[config.mk]
export PLATFORM = asap7
export DESIGN_NAME = imem_loader
export DESIGN_NICKNAME = d
export VERILOG_FILES = /design/src/rtl/imem_loader.sv
export SDC_FILE = /design/constraint.sdc
export NUM_CORES = 1
export LEC_CHECK = 0
export BUFFER_PORTS_ARGS = -buffer_cell BUFx4_ASAP7_75t_R
export CAP_MARGIN = 20
export CORE_MARGIN = 1
export CORE_UTILIZATION = 50
export CORNER = TC
export DETAILED_ROUTE_END_ITERATION = 16
export GPL_TIMING_DRIVEN = 0
export PLACE_DENSITY = 0.82
export SYNTH_ARGS = -nofsm -noshare
export SYNTH_HDL_FRONTEND = slang
export SYNTH_SLANG_ARGS = --single-unit
[constraint.sdc]
# times in ps, capacitances in fF
create_clock -name clk -period 960 [get_ports clk]
set_clock_uncertainty 10 [all_clocks]
set_input_delay 96 -clock clk [delete_from_list [all_inputs] [get_ports clk]]
set_output_delay 96 -clock clk [all_outputs]
set_load 1 [all_outputs]
[src/rtl/imem_loader.sv]
// Byte-stream boot loader: receives a length-prefixed program image and writes it word by word into
// instruction memory while holding the CPU in reset. Optional trailing XOR checksum via IMEM_LOADER_CHECKSUM_EN.
module imem_loader #(
    parameter int DEPTH  = 1024,
    parameter int ADDR_W = 10
) (
    input  logic              clk,
    input  logic              reset,
    input  logic              in_valid,
    input  logic [7:0]        in_data,
    output logic              in_ready,
    output logic              mem_we,
    output logic [ADDR_W-1:0] mem_addr,
    output logic [31:0]       mem_wdata,
    output logic              cpu_hold,
    output logic              done,
    output logic              error
);

`ifdef IMEM_LOADER_CHECKSUM_EN
    typedef enum logic [2:0] {S_LEN_LO, S_LEN_HI, S_DATA, S_CSUM, S_DONE, S_ERR} state_t;
    localparam state_t S_AFTER_DATA = S_CSUM;
`else
    typedef enum logic [2:0] {S_LEN_LO, S_LEN_HI, S_DATA, S_DONE, S_ERR} state_t;
    localparam state_t S_AFTER_DATA = S_DONE;
`endif

    localparam logic [16:0] DEPTH_L = 17'(DEPTH);

    state_t      state, state_next;
    logic [7:0]  len_lo;
    logic [15:0] len;
    logic [15:0] len_full;
    logic [1:0]  byte_pos;
    logic [16:0] word_idx;
    logic [23:0] word_buf;
    logic        accepting;
    logic        xfer;
    logic        last_word;
`ifdef IMEM_LOADER_CHECKSUM_EN
    logic [7:0]  csum;
`endif

    assign accepting = (state != S_DONE) && (state != S_ERR);
    assign in_ready  = accepting;
    assign xfer      = in_valid && accepting;
    assign len_full  = {in_data, len_lo};
    assign last_word = ((word_idx + 17'd1) == {1'b0, len});
    assign cpu_hold  = (state != S_DONE);
    assign done      = (state == S_DONE);
    assign error     = (state == S_ERR);

    always_comb begin
        state_next = state;
        case (state)
            S_LEN_LO: if (xfer) state_next = S_LEN_HI;
            S_LEN_HI: begin
                if (xfer) begin
                    if ({1'b0, len_full} > DEPTH_L)
                        state_next = S_ERR;
                    else if (len_full == 16'd0)
                        state_next = S_AFTER_DATA;
                    else
                        state_next = S_DATA;
                end
            end
            S_DATA: if (xfer && byte_pos == 2'd3 && last_word) state_next = S_AFTER_DATA;
`ifdef IMEM_LOADER_CHECKSUM_EN
            S_CSUM: if (xfer) state_next = (in_data == csum) ? S_DONE : S_ERR;
`endif
            default: state_next = state;
        endcase
    end

    // Control path: state, counters, write strobe and address; reset abandons any load in flight
    always_ff @(posedge clk) begin
        if (reset) begin
            state     <= S_LEN_LO;
            byte_pos  <= 2'd0;
            word_idx  <= 17'd0;
            mem_we    <= 1'b0;
            mem_addr  <= '0;
            mem_wdata <= 32'd0;
`ifdef IMEM_LOADER_CHECKSUM_EN
            csum      <= 8'd0;
`endif
        end else begin
            state  <= state_next;
            mem_we <= 1'b0;
            if (xfer) begin
`ifdef IMEM_LOADER_CHECKSUM_EN
                if (state != S_CSUM) csum <= csum ^ in_data;
`endif
                if (state == S_LEN_HI) begin
                    byte_pos <= 2'd0;
                    word_idx <= 17'd0;
                end
                if (state == S_DATA) begin
                    byte_pos <= byte_pos + 2'd1;
                    if (byte_pos == 2'd3) begin
                        mem_we    <= 1'b1;
                        mem_wdata <= {in_data, word_buf};
                        mem_addr  <= word_idx[ADDR_W-1:0];
                        word_idx  <= word_idx + 17'd1;
                    end
                end
            end
        end
    end

    // Data path: length bytes and partial word, always overwritten before use
    always_ff @(posedge clk) begin
        if (xfer) begin
            if (state == S_LEN_LO) len_lo <= in_data;
            if (state == S_LEN_HI) len <= len_full;
            if (state == S_DATA) begin
                case (byte_pos)
                    2'd0:    word_buf[7:0]   <= in_data;
                    2'd1:    word_buf[15:8]  <= in_data;
                    2'd2:    word_buf[23:16] <= in_data;
                    default: word_buf        <= word_buf;
                endcase
            end
        end
    end

endmodule

**Word level (Yosys, flattened, before mapping)**

Cells that the tools add are included.

- Register bits: 113
- Bits of input ports: 11
- Word-level logic and storage cells: 59
- Output and inout bits: 47

- $lt $le $gt $ge: 1
- Equality and inequality tests: 13
- Multiplexer cells: 12
- Bitwise operators: 2
- $add $sub $neg: 2
- Reduce and logical (&&, ||, !) cells: 18

Operators by type and width:

| cell | count |
|---|---|
| 2-to-1 mux 17 bit | 3 |
| adder 17 x 1 -> 17 bit (second input constant) | 1 |
| == test 17 x 16 -> 1 bit | 1 |
| greater-than comparator 16 x 11 -> 1 bit (second input constant) | 1 |
| zero test 16 bit | 1 |
| 2-to-1 mux 3 bit | 4 |
| AND reduction 3 bit | 4 |
| one-hot mux 3 bit (3 select lines) | 1 |
| == test 3 x 2 -> 1 bit (second input constant) | 2 |
| inequality test 2 bit (second input constant) | 3 |
| AND reduction 2 bit | 3 |
| == test 2 bit (second input constant) | 2 |
| logical AND 1 bit | 4 |
| 2-to-1 mux 2 bit | 2 |
| AND reduction 4 bit | 1 |
| == test 3 x 1 -> 1 bit (second input constant) | 1 |
| == test 3 bit (second input constant) | 1 |
| zero test 3 bit | 1 |
| inequality test 3 x 2 -> 1 bit (second input constant) | 1 |
| inequality test 3 bit (second input constant) | 1 |
| nonzero test 3 bit | 1 |
| OR reduction 3 bit | 1 |
| adder 2 x 1 -> 2 bit (second input constant) | 1 |
| == test 2 x 1 -> 1 bit (second input constant) | 1 |
| 4 further kinds | 6 |

**Longest topological paths before layout**

Gate-level depths: netlist (run 1).

- Depth in word-level cells: 7
- Gate-level depth with buffers: 10
- Mapped depth without buffers: 7

**Least setup slack after synthesis (run 1)**

Ideal clock, no wire load.

- Path type: reg2reg
- From: register word_idx[1]
- To: register state[0]
- Clock period less this slack: 366.3 ps
- Arrival time: 336.0 ps
- Slack: 593.7 ps
- Required time: 929.6 ps
- Setup time: 20.4 ps
- Stages on the path, launching flop included: 10
- Buffers on the path: 2
- Path through: DFFHQNx1 -> BUFx6f -> OR4x1 -> BUFx3 -> OR4x1 -> XOR2x2 -> XOR2x2 -> AND3x1 -> AND4x1 -> AO221x1

- Word-level cells in the longest chain between the ends: 5

RTL lines:

| what | line | text |
|---|---|---|
| from (decl) | 35 | `logic [16:0] word_idx;` |
| from (signal assigned) | 104 | `word_idx <= word_idx + 17'd1;` |
| adder 17 x 1 -> 17 bit | 48 | `assign last_word = ((word_idx + 17'd1) == {1'b0, len});` |
| == test 17 x 16 -> 1 bit | 48 |  |
| logical AND 1 bit | 67 | `S_DATA: if (xfer && byte_pos == 2'd3 && last_word) state_next = S_AFTER_DATA;` |
| inequality test 2 bit (no line) | -- |  |
| AND reduction 4 bit (no line) | -- |  |
| to (signal assigned) | 88 | `state <= state_next;` |
| to (decl) | 30 | `state_t state, state_next;` |

Every way passes these cells.
A chain may end at the register's enable or synchronous reset.

**Worst setup path after layout (run 1)**

- From: register state[1]
- To: output port in_ready

- Word-level cells in the longest chain between the ends: 2
- Elaborated cells between the ends (all ways): 3
- Those cells by class: 2 x eq/ne; 1 x reduce/logical

RTL lines:

| what | line | text |
|---|---|---|
| inequality test 3 x 2 -> 1 bit / inequality test 3 bit (equally long branches) | 44 | `assign accepting = (state != S_DONE) && (state != S_ERR);` |
| logical AND 1 bit (*) | 44 |  |
| to (decl) | 11 | `output logic in_ready,` |

Every way passes the cells marked *; elsewhere a longest branch is shown, timed or not.

==> results of run 1 <==
-- cell type report --
cell class	count	share of cell area, %
inverters	75	3.63
multi-input cells	352	40.3
well taps	90	2.90
plain buffers	43	3.60
clock inverters	7	0.694
repair buffers	56	6.33
clock buffers	25	6.07
flip-flops and latches	113	36.5
-- critical path, cell delays in order, from the launching register on --
cell	delay (ps)
DFFHQNx1	48
BUFx2	36
INVx1	31
AND3x1	30
BUFx2	22
NOR2x1	12
BUFx4	26
-- cells in the mapped netlist --
master    number  area (um2)
DFFHQNx1     113        33.0
INVx1         75        3.28
NAND2x1       66        5.77
OA211x2       44        5.13
OA21x2        41        4.18
BUFx2         39        2.84
AO21x1        29        2.54
NOR2x1        23        2.01
OR3x1         22        1.92
AND3x1        20        1.75
OR2x2         19        1.66
AOI21x1       16        1.87
XNOR2x2       15        2.41
AND2x2        11       0.962
OR4x1          9       0.919
XOR2x2         9        1.44
NOR3x1         6       0.962
OAI21x1        6       0.700
AND4x1         5       0.510
BUFx3          3       0.262
AND5x1         2       0.233
OAI22x1        2       0.292
OR5x1          2       0.233
AND5x2         1       0.292
AO221x1        1       0.146
AOI221x1       1       0.204
BUFx6f         1       0.146
NAND3x1        1       0.160
OR4x2          1       0.117
-- logic make-up after synthesis --
group | after synthesis | synth area share [%]
simple gates | 188 | 23.1
compound gates | 140 | 19.8
buf+inv | 118 | 8.61
flops | 113 | 43.4
xor+xnor | 24 | 5.07
-- stage by stage --
stage / setup slack (ps) / hold WS (ps)
after floorplan: 594 / 43.3
after global placement: 574 / 44.7
after detailed placement: 575 / 45.2
after CTS: 566 / 38.7
after global routing: 552 / 35.8
final: 565 / 38.8
-- sequential cells by signal (all words and copies together), names as in the netlist --
signal and flops:
byte_pos 2, len 16, len_lo 8, mem_addr 10
mem_wdata 32, mem_we 1, state 3, word_buf 24
word_idx 17
-- layer usage --
metal / routed length, um / up-vias
M4: 120 / 57
M3: 722 / 258
M1: - / 2076
M6: 0 / 0
M2: 563 / 2820
M5: 48 / 0
M7: 0 / -
-- power breakdown --
group	leakage (nW)	internal [mW]	switching, mW	total [mW]
logic	58.5	0.0591	0.0472	0.106
registers	25.0	0.190	0.0229	0.213
clock network	9.05	0.123	0.0628	0.186
-- layout by cell type, fill, tap and decap left out, types with 4 or more instances in the layout --
cell and instances:
INVx3 4, OR2x2 19, AND2x2 11, OA21x2 41
BUFx2 40, XOR2x2 9, OA211x2 44, AO21x1 29
NOR3x1 6, XNOR2x2 15, DFFHQNx1 113, BUFx10 19
INVx1 75, NAND2x1 66, AOI21x1 16, AND3x1 20
BUFx4 57, OR4x1 9, OR3x1 22, NOR2x1 23
OAI21x1 6, AND4x1 5
-- worst min-delay path by stage --
| stage | end |
|---|---|
| 2_1_floorplan | len[6]$_DFFE_PP_ |
| 3_3_place_gp | word_buf[5]$_DFFE_PP_ |
| 3_5_place_dp | word_buf[5]$_DFFE_PP_ |
| 4_1_cts | word_idx[15]$_SDFFE_PP0P_ |
| 5_1_grt | word_idx[15]$_SDFFE_PP0P_ |
| 6_report | word_idx[15]$_SDFFE_PP0P_ |
==> results.md, run 1 <==
* TritonCTS Sinks at 113
* Core Footprint at 149 um2
* Via Count at 5211
* Die H at 14.3 um
* Busiest grt layer: M2
* Fin area at 90.4 um2
* Die area at 205 um2
* Routed Antenna Nets at 0
* Post-DP HPWL at 1040 um
* Placed Cells at 729
* Count of input and output buffers at 56
* Layout Nets at 669
* Die Wd at 14.3 um
* Setup Buffers After CTS at 0
* Crit path to: in_ready
* # setup viols final at 0
* Layout cell share with drive strength beyond 1 at 40.5%
* Worst setup SP type: register
* Global-route wire length before repair at 2350 um
* Root buffer cell: BUFx4
* Crit-path max FO at 10
* Fill cell count at 736
* Avg Cell Area, Syn at 0.130 um2
* Largest net degree at the start of global routing at 17
* Gr usage total at 8.80%
* Worst R2R End: state[1]$_SDFFE_PP0P_
* Grt M2 use at 19.8%
* Worst EP arrival at 289 ps
* Number of global-route vias before repair at 4995
* Hold buffers post-CTS at 0
* Synth cell types at 29
* Final cell count without fillers at 761
* Worst-Skew Late Latency at 82 ps
* Worst Reg-to-Reg Cells at 8
* Yosys warning count at 1
* Multi-input gate area at 36.4 um2
* ANT cells at 0
* Pwr/cell area at 5600 mW/mm2
* Placed Area at 84.2 um2
* GR Util M3 at 17.9%
* Routed Wire Length at 1450 um
* CTS buffer count at 17
* RSZ-0062 raised after global routing: false
* Hold Path Depth at 2
* Crit path launch: state[1]$_SDFFE_PP0P_
* Worst VDD drop at 1.86 mV
* Final Power at 506 uW
* IO Count at 58
* Reg2reg setup slack at 569 ps
* Routed WL per cell at 1.91 um
* Setup TNS at 0 ps
* Max-cap violation count at 0
* Least-Margin Pin Slew at 73.5 ps
* Initial DRC count at 153
* Final min period at 395 ps
* DR pass1 iterations at 4
* GR Util M4 at 2.20%
* Reg2reg start: word_idx[0]$_SDFFE_PP0P_
* Synthesized Nets at 594
* GPL Wtd Cong at 0.563
* Run status: complete, no violations
* Worst-path clk slew at 14 ps
* Mapped Area at 75.9 um2
* Site Rows at 45
* Htree depth at 4
* CTS-repair resized insts at 0
* Yosys reg bits at 113
* Sequential-to-total area share from yosys stat at 43.4%
* Layout area overhead at 19.0%
* Fin util at 60.7%
* Worst Setup End Kind: output pin
* Max Slew Vio Count at 0
* Cell count after synthesis at 583
* Hold path startpoint: reset
* Final Hold Fails at 0
* Total global routing overflow at 0
* Sequential Area at 33.0 um2
* Relative slew slack at 77.0%
* Highest clock rate at 2530 MHz
* Worst hold path type: input port to register
* Starting Density at 51.0%
* CTS tree: built
* Crit path kind: register to output pin
* Vias per inst at 6.85
* CTS Buffer Depth at 2
* Period Utilization, post-route at 41.1%
* Leak Pwr at 92.6 nW
* Drt drc at 0
* Critical Path RT at 854 ps
No activity file was read; power rests on OpenSTA's default activity.
==> inputs of run 2 (changes only) <==
==> constraint.sdc (replaced) <==
# times in ps, capacitances in fF
create_clock -name clk -period 370 [get_ports clk]
set_clock_uncertainty 10 [all_clocks]
set_input_delay 37 -clock clk [delete_from_list [all_inputs] [get_ports clk]]
set_output_delay 37 -clock clk [all_outputs]
set_load 1 [all_outputs]
==> results.md, run 2 (synthesized netlist as in run 1, its figures left out) <==
* Max-cap violation count at 0 (unchanged)
* Routed Wire Length at 1510 um (+3.9%)
* Critical Path RT at 427 ps (-427 ps)
* Largest net degree at the start of global routing at 17 (unchanged)
* Die Wd at 14.3 um (unchanged)
* Final Power at 1.32 mW (+160%)
* Pwr/cell area at 14100 mW/mm2 (+150%)
* Layout Nets at 703 (+5.1%)
* Layout area overhead at 22.9%
* Htree depth at 4 (unchanged)
* Slowest stage delay, CP at 56 ps (+8 ps)
* Root buffer cell: BUFx4
* Routed WL per cell at 1.90 um (-0.59%)
* Leading cell types in the layout, fill and taps excluded: 112 x DFFHQNx1, 75 x INVx1, 66 x NAND2x1, 58 x BUFx2, 57 x BUFx4
* Post-DP HPWL at 1040 um (unchanged)
* Max Slew Vio Count at 0 (unchanged)
* Drt drc at 0 (unchanged)
* Worst Reg-to-Reg Cells at 8 (unchanged)
* Die H at 14.3 um (unchanged)
* Final cell count without fillers at 795 (+4.5%)
* Layout cell share with drive strength beyond 1 at 43.7% (+3.2 points)
* Bufs and invs on worst path at 1 (-3)
* Placed Cells at 729 (unchanged)
* Hold Path Depth at 3 (+1)
* Largest registers: mem_wdata: 32 flops, word_buf: 24 flops, word_idx: 17 flops
* Global-route wire length before repair at 2390 um (+1.8%)
* Die area at 205 um2 (unchanged)
* Total global routing overflow at 0 (unchanged)
* CP cell instances: BUFx6f -> OR4x2 -> OR4x1 -> OAI21x1 -> AND4x1 -> AND5x2 -> AND4x1 -> OR4x1
* CTS tree: built
* Critical-path top delay cell: OR4x2
* Period Utilization, post-route at 99.5%
* Least-Margin Pin Slew at 75.5 ps (+1.95 ps)
* CTS Buffer Depth at 2 (unchanged)
* DR pass1 iterations at 4 (unchanged)
* Crit-path max FO at 6 (-4)
* Final Hold Fails at 0 (unchanged)
* # setup viols final at 0 (unchanged)
* Reg2reg start: word_idx[7]$_SDFFE_PP0P_
* Count of input and output buffers at 56 (unchanged)
* Core Footprint at 149 um2 (unchanged)
* Fin util at 62.7% (+2.0 points)
* Routed Antenna Nets at 0 (unchanged)
* Worst-path clk slew at 15 ps (about the same)
* Commonest non-fill, non-tap cell in the layout: DFFHQNx1
* Via Count at 5456 (+4.7%)
* Setup TNS at 0 ps (unchanged)
* Leak Pwr at 97.7 nW (+5.5%)
* Vias per inst at 6.86 (+0.22%)
* Highest clock rate at 2720 MHz
* Worst VDD drop at 4.84 mV (+160%)
* Worst R2R End: state[1]$_SDFFE_PP0P_
* Hold path startpoint: in_data[3]
* Run status: complete, no violations
* CTS buffer count at 17 (unchanged)
* Reg2reg setup slack at 2 ps (-567 ps)
* Worst setup SP type: register
* Worst-Skew Late Latency at 83 ps (about the same)
* Final min period at 368 ps
* Number of global-route vias before repair at 5094 (+2.0%)
* Initial DRC count at 130 (-15%)
* Worst Setup End Kind: register
* Gr usage total at 8.96% (+0.16 points)
* Max FFs per register at 32 (unchanged)
* Endpoint, Worst Hold: len[11]$_DFFE_PP_
* Site Rows at 45 (unchanged)
* Crit path kind: register to register
* IO Count at 58 (unchanged)
* Top reg by flops: mem_wdata
* ANT cells at 0 (unchanged)
* Relative slew slack at 76.4% (-0.61 points)
* Worst hold path type: input port to register
* GPL Wtd Cong at 0.563 (unchanged)
* TritonCTS Sinks at 113 (unchanged)
* Starting Density at 51.0% (unchanged)
* CP delay by family, top: simple AND/OR/NAND/NOR gates
* Worst EP arrival at 425 ps (+137 ps)
* RSZ-0062 raised after global routing: true
-- run 2: changes by cell type in the layout (fill, tap and decap cells not counted), sizes merged --
cell / previous run / this run
BUF: 124 / 158
-- run 2: layout make-up --
cell class	instances	area (um2)
Timing Repair Buffer	91	8.50
Clock buffer	25	5.48
Inverter	75	3.28
Sequential cell	113	33.0
Clock inverter	7	0.627
Tap cell	90	2.62
Fill cell	710	55.6
Multi-Input combinational cell	352	36.5
Buffer	42	3.30
-- run 2: worst max-delay path by stage --
| stage | from | to | slack (ps) | depth (start not counted) |
|---|---|---|---|---|
| final | word_idx[7]$_SDFFE_PP0P_ | state[1]$_SDFFE_PP0P_ | 2 | 8 |
| after global routing | word_idx[7]$_SDFFE_PP0P_ | state[1]$_SDFFE_PP0P_ | -4 | 8 |
| after CTS | word_idx[1]$_SDFFE_PP0P_ | state[1]$_SDFFE_PP0P_ | 1 | 9 |
| after detailed placement | word_idx[3]$_SDFFE_PP0P_ | state[0]$_SDFFE_PP0P_ | -15 | 8 |
| after global placement | word_idx[0]$_SDFFE_PP0P_ | state[0]$_SDFFE_PP0P_ | -16 | 8 |
| after floorplan | word_idx[1]$_SDFFE_PP0P_ | state[0]$_SDFFE_PP0P_ | 4 | 9 |
-- run 2: layer usage --
layer	GRT usage [%]	wire [um]	up-vias
M7	0	0	-
M6	0	0	0
M3	18.2	764	312
M1	-	-	2144
M2	20.3	570	2946
M5	2.89	41	0
M4	2.10	134	54
-- run 2: through the flow --
stage	setup WS (ps)	cell area, um2	hold slack, ps
finish	1.95	93.3	3.35
global placement	-15.8	84.2	44.7
floorplan	3.66	75.9	33.1
global route	-4.46	93.3	0.778
CTS	0.953	92.3	0.121
detailed placement	-15.0	84.2	45.2
-- run 2: repair_timing --
item	in CTS	in global routing
endpoints found under the setup margin	2	2
setup buffers	10	6
endpoints found under the hold margin	51	18
hold buffers	11	8
pin swaps	5	9
gates resized for setup	7	1
-- run 2: where the power goes --
| part | switching, mW | internal (mW) | total [mW] |
|---|---|---|---|
| clock network | 0.163 | 0.320 | 0.483 |
| logic | 0.124 | 0.157 | 0.281 |
| registers | 0.0596 | 0.494 | 0.553 |
| total | 0.346 | 0.971 | 1.32 |
-- run 2: tightest hold or removal path, delay by kind of cell --
family,cells,cell delay (ps)
buffers and inverters,2,45
AO/OA/AOI/OAI,1,24
==> inputs of run 3 (changes only) <==
--- a/config.mk
+++ b/config.mk
@@ -8,11 +8,11 @@
 export BUFFER_PORTS_ARGS = -buffer_cell BUFx4_ASAP7_75t_R
 export CAP_MARGIN = 20
 export CORE_MARGIN = 1
-export CORE_UTILIZATION = 50
+export CORE_UTILIZATION = 55
 export CORNER = TC
 export DETAILED_ROUTE_END_ITERATION = 16
 export GPL_TIMING_DRIVEN = 0
-export PLACE_DENSITY = 0.82
+export PLACE_DENSITY = 0.88
 export SYNTH_ARGS = -nofsm -noshare
 export SYNTH_HDL_FRONTEND = slang
 export SYNTH_SLANG_ARGS = --single-unit
==> constraint.sdc (replaced) <==
# times in ps, capacitances in fF
create_clock -name clk -period 370 [get_ports clk]
set_clock_uncertainty 10 [all_clocks]
set_input_delay 0 -clock clk [delete_from_list [all_inputs] [get_ports clk]]
set_output_delay 0 -clock clk [all_outputs]
set_load 1 [all_outputs]
==> results.md, run 3 (synthesized netlist as in run 1, its figures left out) <==
* Run status: complete, no violations
* Relative slew slack at 76.9% (+0.50 points)
* TritonCTS Sinks at 113 (unchanged)
* Post-DP HPWL at 1060 um (+1.5%)
* Global-route wire length before repair at 2500 um (+4.6%)
* Top reg by flops: mem_wdata
* Worst setup SP type: register
* ANT cells at 0 (unchanged)
* Worst Reg-to-Reg Cells at 7 (-1)
* Max FFs per register at 32 (unchanged)
* Count of input and output buffers at 56 (unchanged)
* Number of global-route vias before repair at 5148 (+1.1%)
* Worst VDD drop at 5.35 mV (+11%)
* Final Hold Fails at 0 (unchanged)
* Drt drc at 0 (unchanged)
* Crit-path max FO at 6 (unchanged)
* Die H at 13.7 um (-4.0%)
* Max Slew Vio Count at 0 (unchanged)
* Largest net degree at the start of global routing at 17 (unchanged)
* Commonest non-fill, non-tap cell in the layout: DFFHQNx1
* Layout area overhead at 23.9%
* Worst-path clk slew at 14 ps (about the same)
* # setup viols final at 0 (unchanged)
* Highest clock rate at 2730 MHz (+0.35%)
* Htree depth at 4 (unchanged)
* Placed Cells at 725 (-0.55%)
* CTS Buffer Depth at 2 (unchanged)
* Worst hold path type: input port to register
* CTS tree: built
* Die area at 189 um2 (-7.8%)
* Layout Nets at 723 (+2.8%)
* Via Count at 5643 (+3.4%)
* Max layer used: M5
* Pwr/cell area at 13700 mW/mm2 (-3.2%)
* Hold path startpoint: in_data[4]
* Max-cap violation count at 0 (unchanged)
* Fill cell count at 591 (-17%)
* M2 wire length at 564 um (-1.1%)
* Leak Pwr at 97.9 nW (+0.19%)
* Core Footprint at 136 um2 (-8.7%)
* Site Rows at 43 (-4.4%)
* Largest registers: mem_wdata: 32 flops, word_buf: 24 flops, word_idx: 17 flops
* Leading cell types in the layout, fill and taps excluded: 112 x DFFHQNx1, 79 x BUFx2, 75 x INVx1, 66 x NAND2x1, 57 x BUFx4
* Routed Wire Length at 1590 um (+5.3%)
* Worst-Skew Late Latency at 83 ps (about the same)
* GPL Wtd Cong at 0.583 (+3.4%)
* Hold Path Depth at 5 (+2)
* DR pass1 iterations at 4 (unchanged)
* CTS buffer count at 17 (unchanged)
* Initial DRC count at 135 (+3.8%)
* Gr usage total at 10.3% (+1.3 points)
* Worst EP arrival at 424 ps (-2 ps)
* Layout cell share with drive strength beyond 1 at 45.4% (+1.7 points)
* Critical Path RT at 427 ps (about the same)
* Total global routing overflow at 0 (unchanged)
* Vias per inst at 6.96 (+1.4%)
* Worst Setup End Kind: register
* Setup TNS at 0 ps (unchanged)
* M3 routed WL at 808 um (+5.8%)
* Crit path kind: register to register
* Reg2reg start: word_idx[6]$_SDFFE_PP0P_
* Routed WL per cell at 1.96 um (+3.2%)
* Final cell count without fillers at 811 (+2.0%)
* Period Utilization, post-route at 99.1% (-0.35 points)
* Routed Antenna Nets at 0 (unchanged)
* IO Count at 58 (unchanged)
* Starting Density at 55.8% (+4.8 points)
* Die Wd at 13.7 um (-4.0%)
* Final min period at 367 ps (-1.28 ps)
* Crit path launch: word_idx[6]$_SDFFE_PP0P_
* Least-Margin Pin Slew at 73.9 ps (-1.61 ps)
* M4 WL post-DR at 165 um (+23%)
* Root buffer cell: BUFx4
run 3: cell types whose count changed in the layout (fill, tap and decap cells not counted), sizes merged:
cell	before	now
BUF	158	176
INV	82	84
run 3: through the flow:
step | total power [mW] | cell area [um2] | utilization [%] | worst slack [ps] | hold WS (ps)
global placement | 0.828 | 84.1 | 61.8 | -13.0 | 26.6
global route | 1.31 | 94.1 | 69.1 | -1.57 | 0.796
floorplan | 0.799 | 75.9 | - | 3.66 | -3.89
finish | 1.28 | 94.1 | 69.1 | 3.23 | 3.54
CTS | 1.28 | 93.2 | 68.5 | 2.67 | 1.24
detailed placement | 0.836 | 84.1 | 61.8 | -18.5 | 27.0
run 3: worst paths after layout:
check | end | slack (ps)
hold / removal | len[12]$_DFFE_PP_ | 4
setup reg to reg | state[0]$_SDFFE_PP0P_ | 3
setup / recovery | state[0]$_SDFFE_PP0P_ | 3
hold reg to reg | word_buf[5]$_DFFE_PP_ | 46
run 3: cell type report:
cell class	instances	area, um2	share of cell area (%)
multi-input cells	352	36.7	39.0
well taps	86	2.51	2.67
clock buffers	23	4.56	4.85
inverters	75	3.28	3.49
plain buffers	42	3.31	3.52
flip-flops and latches	113	33.0	35.0
repair buffers	111	9.94	10.6
clock inverters	9	0.816	0.868
run 3: metal layers:
metal	vias to the layer above	global-route usage [%]
M4	55	2.52
M7	-	0
M2	2985	22.9
M6	0	0
M1	2183	-
M5	0	3.52
M3	420	21.2
run 3: worst max-delay path, stage by stage, from the launching register on:
cell and delay, ps:
DFFHQNx2 72, OR4x2 61, OR4x1 55, XOR2x2 35
XOR2x2 35, AND3x4 30, AND4x1 31, AO221x1 21
run 3: report_power, final:
group / switching (mW) / internal, mW
Combinational: 0.131 / 0.170
Sequential: 0.0590 / 0.494
Clock: 0.165 / 0.267
run 3: timing repair:
| action | 4_1_cts | 5_1_grt |
|---|---|---|
| setup endpoints to repair | 2 | 3 |
| hold buffers | 40 | 0 |
| pin swaps | 4 | 8 |
| resized for setup | 5 | 5 |
| setup buffers | 7 | 8 |
| hold endpoints to repair | 67 | 0 |
